==> config.mk <==
export PLATFORM = ihp-sg13g2
export DESIGN_NAME = mmu_sel_scheduler
export DESIGN_NICKNAME = d
export VERILOG_FILES = /design/src/rtl/mmu_sel_scheduler.sv
export SDC_FILE = /design/constraint.sdc
export NUM_CORES = 1
export LEC_CHECK = 0
export BUFFER_PORTS_ARGS = -buffer_cell sg13g2_buf_2
export CORE_MARGIN = 20
export CORE_UTILIZATION = 59
export DETAILED_ROUTE_END_ITERATION = 16
export PLACE_DENSITY_LB_ADDON = 0.3
export SLEW_MARGIN = 40
export SYNTH_ARGS = -nofsm -noshare
export SYNTH_HDL_FRONTEND = slang
export SYNTH_SLANG_ARGS = --single-unit
==> constraint.sdc <==
create_clock -name clk -period 1.9 [get_ports clk]
set_clock_uncertainty 0.1 [all_clocks]
set_input_delay 0.285 -clock clk [delete_from_list [all_inputs] [get_ports clk]]
set_output_delay 0.285 -clock clk [all_outputs]
set_load 0.01 [all_outputs]
==> src/rtl/mmu_sel_scheduler.sv <==
// Round-robin scheduler for the MMU 5-way selector: registered one-hot select, one-cycle drive
// pulse, hold until the merged free returns, then a one-hot completion ack to the winner.
module mmu_sel_scheduler #(
   parameter int NUM_PORTS = 5,
   parameter int IDX_W     = 3,
   parameter int TIMEOUT   = 200,
   parameter int TO_W      = 8
) (
   input  logic                 clk,
   input  logic                 rstn,
   input  logic [NUM_PORTS-1:0] i_req,
   output logic [NUM_PORTS-1:0] o_gnt,
   output logic [NUM_PORTS-1:0] o_select,
   output logic                 o_drive,
   input  logic                 i_free,
   output logic [IDX_W-1:0]     o_grant_idx,
   output logic                 o_busy,
   output logic                 o_timeout_err,
   output logic                 o_proto_err,
   input  logic                 i_err_clr,
   output logic [1:0]           o_state
);

   typedef enum logic [1:0] {
      S_IDLE  = 2'd0,
      S_DRIVE = 2'd1,
      S_WAIT  = 2'd2
   } state_t;

   state_t               state_q;
   logic [IDX_W-1:0]     ptr_q, idx_q, win_idx, next_ptr;
   logic [TO_W-1:0]      timer_q;
   logic [NUM_PORTS-1:0] sel_q, gnt_q, eff_req;
   logic                 drive_q, busy_q, to_err_q, pe_err_q;
   logic                 win_found, to_set, pe_set;
   int                   cand;

   // The port being acked this cycle is masked so it cannot win again straight away.
   always_comb begin
      eff_req   = i_req & ~gnt_q;
      win_idx   = '0;
      win_found = 1'b0;
      cand      = 0;
      for (int i = 0; i < NUM_PORTS; i++) begin
         cand = (int'(ptr_q) + i) % NUM_PORTS;
         if (!win_found && eff_req[cand]) begin
            win_found = 1'b1;
            win_idx   = IDX_W'(cand);
         end
      end
   end

   always_comb begin
      next_ptr = (idx_q == IDX_W'(NUM_PORTS - 1)) ? '0 : idx_q + 1'b1;
      to_set   = (state_q == S_WAIT) && !i_free && (timer_q == TO_W'(TIMEOUT - 1));
      pe_set   = i_free && (state_q != S_WAIT);
   end

   always_ff @(posedge clk) begin
      if (!rstn) begin
         state_q  <= S_IDLE;
         ptr_q    <= '0;
         idx_q    <= '0;
         timer_q  <= '0;
         sel_q    <= '0;
         gnt_q    <= '0;
         drive_q  <= 1'b0;
         busy_q   <= 1'b0;
         to_err_q <= 1'b0;
         pe_err_q <= 1'b0;
      end else begin
         gnt_q    <= '0;
         // A set in the same cycle as a clear takes priority.
         to_err_q <= to_set | (to_err_q & ~i_err_clr);
         pe_err_q <= pe_set | (pe_err_q & ~i_err_clr);
         case (state_q)
            S_IDLE: begin
               if (win_found) begin
                  sel_q   <= NUM_PORTS'(1) << win_idx;
                  idx_q   <= win_idx;
                  drive_q <= 1'b1;
                  busy_q  <= 1'b1;
                  state_q <= S_DRIVE;
               end
            end
            S_DRIVE: begin
               drive_q <= 1'b0;
               timer_q <= '0;
               state_q <= S_WAIT;
            end
            S_WAIT: begin
               if (i_free) begin
                  gnt_q   <= sel_q;
                  sel_q   <= '0;
                  ptr_q   <= next_ptr;
                  busy_q  <= 1'b0;
                  state_q <= S_IDLE;
               end else if (to_set) begin
                  sel_q   <= '0;
                  ptr_q   <= next_ptr;
                  busy_q  <= 1'b0;
                  state_q <= S_IDLE;
               end else begin
                  timer_q <= timer_q + 1'b1;
               end
            end
            default: state_q <= S_IDLE;
         endcase
      end
   end

   assign o_gnt         = gnt_q;
   assign o_select      = sel_q;
   assign o_drive       = drive_q;
   assign o_grant_idx   = idx_q;
   assign o_busy        = busy_q;
   assign o_timeout_err = to_err_q;
   assign o_proto_err   = pe_err_q;
   assign o_state       = state_q;

endmodule

==> impl_metrics.ini, run 1 <==
[status]
outcome = finished, final reports clean

[worst_setup_path]
cp-start-kind = flip-flop
r2r_slack_ns = 0.05
cp_data_required_time_ns = 1.90
crit_arrival_ns = 1.85
path_class = flip-flop to flip-flop
end_kind = flip-flop
cp_max_fo = 8

[routing]
wl_per_cell_um = 22.1
dr.pass1.iters = 4
vias = 2075
maxUsedRoutingLayer = Metal5
wirelength_um = 7510
via_per_inst = 6.12
first_iter_violations = 66
final_antenna_net_count = 0
drc = 0
wl_metal3_um = 3220
metal4_length_um = 393
metal2_length_um = 3850

[floorplan]
rows = 20
start_util_pct = 62.7
die_h_um = 120
io_pins = 28
fp.dieW_um = 120
core-area_mm2 = 0.00602
taps = 0
dieArea_mm2 = 0.0144

[synth]
synth.avg_cell_area_um2 = 14.7
ys_types = 34
ys_seq_area_share_pct = 38.9
synthFlopType = dfrbpq_1
synth_top_area_share_pct = 38.9
yosys.area.top_type = dfrbpq_1
synthTopCellsByArea = dfrbpq_1, nor2_1, o21ai_1
synth_area_mm2 = 0.00378
synth-seq-cells = 30
synth_cells = 257
yosysWarnings = 1

[pwr]
p_per_area_mw_per_mm2 = 335
p_leak_nw = 118
ir_worst_vdd_uv = 6950

[sta]
slew_viol_final = 0
drv_fanout = 0
post-route-period-util_pct = 97.1
slew_headroom_pct = 89.1
fmax_mhz = 542
hold_slack_ns = 0.191
setup_ws_ns = 0.0549
worstMarginPinSlew_ns = 0.273
finalSetupViolCount = 0
min_period_ns = 1.85
fin_tns_setup_ns = 0
final_hold_viol_count = 0

[clock_tree]
clock-sinks = 30
hold_buffers = 0
cts-root-buf = buf_4
max-clock-path-buffers = 2
insertion_delay_ns = 0.22
numCtsBuffers = 9
h-tree-depth = 3
cts_tree = done
clk_pin_slew_ns = 0.04

[global_routing]
grt_usage_pct = 7.55
grt_overflow = 0
grt_pass1_vias = 2015
grt_pass1_wl_um = 12100
grt_max_degree = 9
antenna_found_initial = 0

[placed_design]
pre_cts_ws_ns = 0.0443
dpl.hpwl_um = 5880
portBuffers = 27
placed_cells = 324
placed_area_mm2 = 0.00426
place_congestion = 0.501

[final_layout]
stdcell_area_mm2 = 0.00445
area_growth_pct = 17.8
instances_no_fill = 339
antenna_cells = 0
final_nets = 348
drive_above_1_share_pct = 13.9

[run]
cap_violations = 0

[worst_hold_path]
hold_path.class = primary input to flip-flop
synth_stat cells, types with 8 or more instances:
cell type	n
a21oi_1	20
and2_1	11
dfrbpq_1	30
mux2_1	8
nand2_1	18
nand2b_1	13
nand3_1	18
nor2_1	32
nor2b_1	9
o21ai_1	21
kinds of logic after synthesis:
family	Yosys count	synth area share, %
AND/OR/NAND/NOR	128	29.9
AO/OA/AOI/OAI	61	16.6
buffers and inverters	19	4.81
multiplexers	11	6.87
flip-flops	30	38.9
other	1	0.192
XOR/XNOR	7	2.69
where the power goes:
group	internal, W	switching (W)	total [W]
clock	0.000176	0.000151	0.000327
sequential	0.000897	0.0000205	0.000917
combinational	0.0000989	0.000145	0.000244
total	0.00117	0.000317	0.00149
per-stage QoR:
step | total power, W | utilization, %
2_1_floorplan | 0.00109 | -
5_1_grt | 0.00155 | 73.8
4_1_cts | 0.00149 | 73.1
3_3_place_gp | 0.00116 | 70.7
6_report | 0.00149 | 73.8
3_5_place_dp | 0.00116 | 70.7
area by class of cell:
type / count / area, um^2
multi-input cells: 207 / 2130
fillers: 297 / 1580
clock buffers: 9 / 131
flip-flops and latches: 30 / 1470
repair buffers: 54 / 446
inverters: 7 / 45.4
clock inverters: 2 / 10.9
tie cells: 30 / 218
state kept, by name, indices dropped and copies added (netlist names):
| name | cells |
|---|---|
| o_grant_idx | 3 |
| o_proto_err | 1 |
| o_state | 2 |
| o_select | 5 |
| o_gnt | 5 |
| o_drive | 1 |
| o_timeout_err | 1 |
| o_busy | 1 |
| ptr_q | 3 |
| timer_q | 8 |
per-layer routing:
metal	up-vias	GRT usage [%]
Metal4	4	0.0672
Metal2	907	19.7
Metal1	1074	-
Metal5	-	0
Metal3	90	11.5
repair_timing:
item	CTS	global route
setup buffers	0	4
endpoints found under the setup margin	0	7
resized for setup	0	5
worst paths after layout:
path	from	to	cells after the start
hold reg to reg	o_select[1]$_SDFFE_PN0P_	o_gnt[1]$_SDFF_PN0_	1
setup / recovery	ptr_q[0]$_SDFFE_PN0P_	o_select[2]$_SDFFE_PN0P_	9
setup reg to reg	ptr_q[0]$_SDFFE_PN0P_	o_select[2]$_SDFFE_PN0P_	9
hold / removal	i_free	o_proto_err$_SDFF_PN0_	3
placed cells by master (no fill, tap or decap), types with 8 or more instances in the layout:
cell / n
buf_4: 9
mux2_1: 8
nor2_1: 32
dfrbpq_1: 30
tiehi: 30
nand3_1: 18
and2_1: 11
buf_1: 24
o21ai_1: 21
a21oi_1: 20
nand2b_1: 12
nor2b_1: 9
nand2_1: 17
buf_2: 30
critical path, cell delays in order (launching register included):
cell	delay, ns
dfrbpq_1	0.25
nor2b_2	0.22
nor2_2	0.08
a221oi_1	0.25
nand3b_1	0.14
buf_2	0.11
a21oi_1	0.07
o21ai_1	0.13
a221oi_1	0.22
a21o_1	0.15
No activity file was read; power rests on OpenSTA's default activity.
==> run 2, diff against run 1 <==
--- a/config.mk
+++ b/config.mk
@@ -7,7 +7,7 @@
 export LEC_CHECK = 0
 export BUFFER_PORTS_ARGS = -buffer_cell sg13g2_buf_2
 export CORE_MARGIN = 20
-export CORE_UTILIZATION = 59
+export CORE_UTILIZATION = 60
 export DETAILED_ROUTE_END_ITERATION = 16
 export PLACE_DENSITY_LB_ADDON = 0.3
 export SLEW_MARGIN = 40
==> constraint.sdc (replaced) <==
create_clock -name clk -period 2.37 [get_ports clk]
set_clock_uncertainty 0.1 [all_clocks]
set_input_delay 0.3555 -clock clk [delete_from_list [all_inputs] [get_ports clk]]
set_output_delay 0.3555 -clock clk [all_outputs]
set_load 0.01 [all_outputs]
==> impl_metrics.ini, run 2 (synthesized netlist as in run 1, its figures left out) <==
[global_routing]
grt_usage_pct = 7.53
grt_pass1_wl_um = 12100
grt_overflow = 0
grt_pass1_vias = 2019
antenna_found_initial = 0
grt_max_degree = 9

[placed_design]
placed_cells = 314
portBuffers = 27
place_congestion = 0.527
dpl.hpwl_um = 5730

[clock_tree]
post_cts_resized = 0
hold_buffers = 0
numCtsBuffers = 9
cts_setup_buffers = 0
clk_pin_slew_ns = 0.04
cts-root-buf = buf_4
insertion_delay_ns = 0.22
cts_tree = done
max-clock-path-buffers = 2
clock-sinks = 30
h-tree-depth = 3

[pwr]
p_per_area_mw_per_mm2 = 274
ir_worst_vdd_uv = 2280
p_leak_nw = 117

[final_layout]
largest-register = timer_q
layout.cells.most_common = nor2_1
final_core_util_pct = 72.7
final_nets = 334
instances_no_fill = 325
n_fill_cell = 313
final_cell_mix = nor2_1, dfrbpq_1, tiehi
area_growth_pct = 14.7
drive_above_1_share_pct = 12.6
largest_reg_flops = 8
antenna_cells = 0

[sta]
fmax_mhz = 485
finalSetupViolCount = 0
drv_fanout = 0
worstMarginPinSlew_ns = 0.294
final_hold_viol_count = 0
hold_slack_ns = 0.184
slew_headroom_pct = 88.3
min_period_ns = 2.06
fin_tns_setup_ns = 0
slew_viol_final = 0
grt_setup_unrepaired = false
post-route-period-util_pct = 87.0

[floorplan]
io_pins = 28
rows = 20
core-area_mm2 = 0.00595
fp.dieW_um = 119
start_util_pct = 63.4
die_h_um = 119
taps = 0
dieArea_mm2 = 0.0142

[routing]
wirelength_um = 7330
wl_per_cell_um = 22.6
final_antenna_net_count = 0
vias = 2070
drc = 0
via_per_inst = 6.37
dr.pass1.iters = 4
first_iter_violations = 88

[worst_setup_path]
cp_cell_sequence = buf_1, nor2b_2, nor2_2, a221oi_1, nand2_1, a221oi_1, a21oi_2, a221oi_1, a21o_1
cp_max_fo = 8
cp-start-kind = flip-flop
crit_arrival_ns = 2.07
cpMostUsedCell = a221oi_1
path_class = flip-flop to flip-flop
cp_data_required_time_ns = 2.38
slowest_delay_ns = 0.25
slowest_stage = dfrbpq_1
end_kind = flip-flop

[worst_hold_path]
hold_path.class = flip-flop to flip-flop

[run]
cap_violations = 0

[status]
outcome = finished, final reports clean
[run 2: cell types whose count changed in the layout (fill, tap and decap cells not counted)]
cell      delta
buf_2        -3
buf_1       -11
inv_2        -1
nand2b_1     +1
nand2b_2     -1
inv_1        +1
nand2_2      -1
nand2_1      +1
[run 2: cell type report]
| class | count | area [um^2] | share of cell area, % |
|---|---|---|---|
| inverters | 7 | 43.5 | 1.01 |
| tie cells | 30 | 218 | 5.03 |
| flip-flops and latches | 30 | 1470 | 33.9 |
| clock buffers | 9 | 131 | 3.02 |
| clock inverters | 2 | 10.9 | 0.251 |
| repair buffers | 40 | 339 | 7.84 |
| multi-input cells | 207 | 2120 | 48.9 |
[run 2: final timing paths]
path	cells after the start	slack, ns	end	startpoint
setup / recovery	9	0.31	o_select[2]$_SDFFE_PN0P_	ptr_q[0]$_SDFFE_PN0P_
hold reg to reg	1	0.18	o_gnt[1]$_SDFF_PN0_	o_select[1]$_SDFFE_PN0P_
hold / removal	1	0.18	o_gnt[1]$_SDFF_PN0_	o_select[1]$_SDFFE_PN0P_
setup reg to reg	9	0.31	o_select[2]$_SDFFE_PN0P_	ptr_q[0]$_SDFFE_PN0P_
[run 2: per-layer routing]
metal	track usage [%]	vias to the layer above	wire (um)
Metal1	-	1038	-
Metal2	19.8	937	3700
Metal3	11.3	95	3120
Metal4	0.136	0	508
Metal5	0	-	0
[run 2: worst max-delay path: cells and delay by family, from the launching register on]
kind            cells  cell delay [ns]
compound gates      5             0.93
flops               1             0.25
simple gates        3             0.48
buf+inv             1             0.18
[run 2: power by group]
part           total (W)  switching (W)  internal (W)
Clock           0.000262       0.000121      0.000141
Sequential      0.000735      0.0000165      0.000719
Combinational   0.000187       0.000113     0.0000739
[run 2: through the flow]
step	cell area, um^2	total power, W	setup WS [ns]
floorplan	3990	0.000872	0.715
global placement	4190	0.000922	0.402
detailed placement	4190	0.000926	0.387
CTS	4330	0.00119	0.374
global route	4330	0.00123	0.204
finish	4330	0.00118	0.309
==> run 3, diff against run 2 <==
--- a/config.mk
+++ b/config.mk
@@ -7,7 +7,7 @@
 export LEC_CHECK = 0
 export BUFFER_PORTS_ARGS = -buffer_cell sg13g2_buf_2
 export CORE_MARGIN = 20
-export CORE_UTILIZATION = 60
+export CORE_UTILIZATION = 63
 export DETAILED_ROUTE_END_ITERATION = 16
 export PLACE_DENSITY_LB_ADDON = 0.3
 export SLEW_MARGIN = 40
==> impl_metrics.ini, run 3 (synthesized netlist as in run 1, its figures left out) <==
[status]
outcome = finished, final reports clean

[routing]
wirelength_um = 7260
final_antenna_net_count = 0
metal4_length_um = 344
metal2_length_um = 3840
maxUsedRoutingLayer = Metal5
vias = 2001
drc = 0
wl_per_cell_um = 22.4
wl_metal3_um = 3070
first_iter_violations = 156
via_per_inst = 6.16
dr.pass1.iters = 4

[sta]
post-route-period-util_pct = 84.5
grt_setup_unrepaired = false
min_period_ns = 2.00
finalSetupViolCount = 0
slew_headroom_pct = 88.1
fin_tns_setup_ns = 0
drv_fanout = 0
worstMarginPinSlew_ns = 0.299
fmax_mhz = 499
slew_viol_final = 0
final_hold_viol_count = 0

[clock_tree]
numCtsBuffers = 9
clk_pin_slew_ns = 0.04
cts_setup_buffers = 0
hold_buffers = 0
cts-root-buf = buf_4
post_cts_resized = 0
clock-sinks = 30
insertion_delay_ns = 0.22
max-clock-path-buffers = 2
cts_tree = done
h-tree-depth = 3

[floorplan]
die_h_um = 117
io_pins = 28
fp.dieW_um = 117
taps = 0
start_util_pct = 68.5
rows = 19
dieArea_mm2 = 0.0138
core-area_mm2 = 0.00552

[global_routing]
antenna_found_initial = 0
grt_pass1_wl_um = 11400
grt_usage_pct = 7.37
grt_overflow = 0
grt_pass1_vias = 1939
grt_max_degree = 9

[worst_hold_path]
hold_path.class = flip-flop to flip-flop

[worst_setup_path]
path_class = flip-flop to flip-flop
cp-start-kind = flip-flop
cp_data_required_time_ns = 2.37
cp_max_fo = 8
crit_arrival_ns = 2.01
end_kind = flip-flop

[run]
cap_violations = 0

[final_layout]
final_nets = 334
regArea_mm2 = 0.00147
largest-register = timer_q
instances_no_fill = 325
drive_above_1_share_pct = 12.9
multiInputGateArea_mm2 = 0.00212
final_core_util_pct = 78.5
layout.cells.most_common = nor2_1
final_cell_mix = nor2_1, dfrbpq_1, tiehi
n_fill_cell = 251
antenna_cells = 0
area_growth_pct = 14.7
stdcell_area_mm2 = 0.00433
largest_reg_flops = 8

[pwr]
clkPwrFrac_pct = 22.0
switching_share_pct = 21.1
ir_worst_vdd_uv = 3460
combPwrFrac_pct = 15.7
p_per_area_mw_per_mm2 = 273
p_leak_nw = 96.3
seqPwrFrac_pct = 62.2
intPower_w = 0.000934
power.switching_w = 0.000250

[placed_design]
placed_area_mm2 = 0.00419
placed_cells = 314
portBuffers = 27
place_congestion = 0.497
dpl.hpwl_um = 5610
-- run 3: cell count changes in the layout (fill, tap and decap cells not counted) --
cell   previous run  this run
buf_2            27        28
buf_1            13        12
-- run 3: final cells by class --
class                      count  area share, %
clock buffer                   9           3.02
clock inverter                 2          0.251
inverter                       7           1.01
multi-input combinational    207           48.9
sequential                    30           33.9
tie                           30           5.03
timing repair buffer          40           7.88
-- run 3: metal layers --
| metal | vias to the layer above | GRT usage (%) |
|---|---|---|
| Metal5 | - | 0 |
| Metal4 | 4 | 0.0685 |
| Metal3 | 81 | 11.1 |
| Metal2 | 878 | 19.3 |
| Metal1 | 1038 | - |
-- run 3: worst paths after layout --
kind	from	slack, ns	cells after the start	endpoint
worst max-delay path	ptr_q[2]$_SDFFE_PN0P_	0.37	9	o_select[2]$_SDFFE_PN0P_
worst min-delay path	o_select[3]$_SDFFE_PN0P_	0.19	1	o_gnt[3]$_SDFF_PN0_
worst max register to register	ptr_q[2]$_SDFFE_PN0P_	0.37	9	o_select[2]$_SDFFE_PN0P_
worst min register to register	o_select[3]$_SDFFE_PN0P_	0.19	1	o_gnt[3]$_SDFF_PN0_
-- run 3: worst max-delay path: stages (launching register included) --
cell and delay [ns]:
dfrbpq_1 0.26, buf_1 0.19, nor2b_1 0.20, nor2_2 0.07, a221oi_1 0.20, nand2_1 0.16
a221oi_1 0.19, a21oi_2 0.15, a221oi_1 0.22, a21o_1 0.15
-- run 3: power groups by stage --
stage	clock network (W)	registers [W]	logic [W]
2_1_floorplan	0	0.000743	0.000129
3_3_place_gp	0	0.000742	0.000179
3_5_place_dp	0	0.000744	0.000181
4_1_cts	0.000270	0.000736	0.000183
5_1_grt	0.000289	0.000739	0.000203
6_report	0.000261	0.000737	0.000186
-- run 3: through the flow --
| stage | setup WS (ns) | power [W] | hold WS [ns] |
|---|---|---|---|
| after floorplan | 0.715 | 0.000872 | 0.191 |
| after global placement | 0.456 | 0.000921 | 0.178 |
| after detailed placement | 0.439 | 0.000924 | 0.180 |
| after CTS | 0.428 | 0.00119 | 0.192 |
| after global routing | 0.299 | 0.00123 | 0.201 |
| final | 0.366 | 0.00118 | 0.188 |
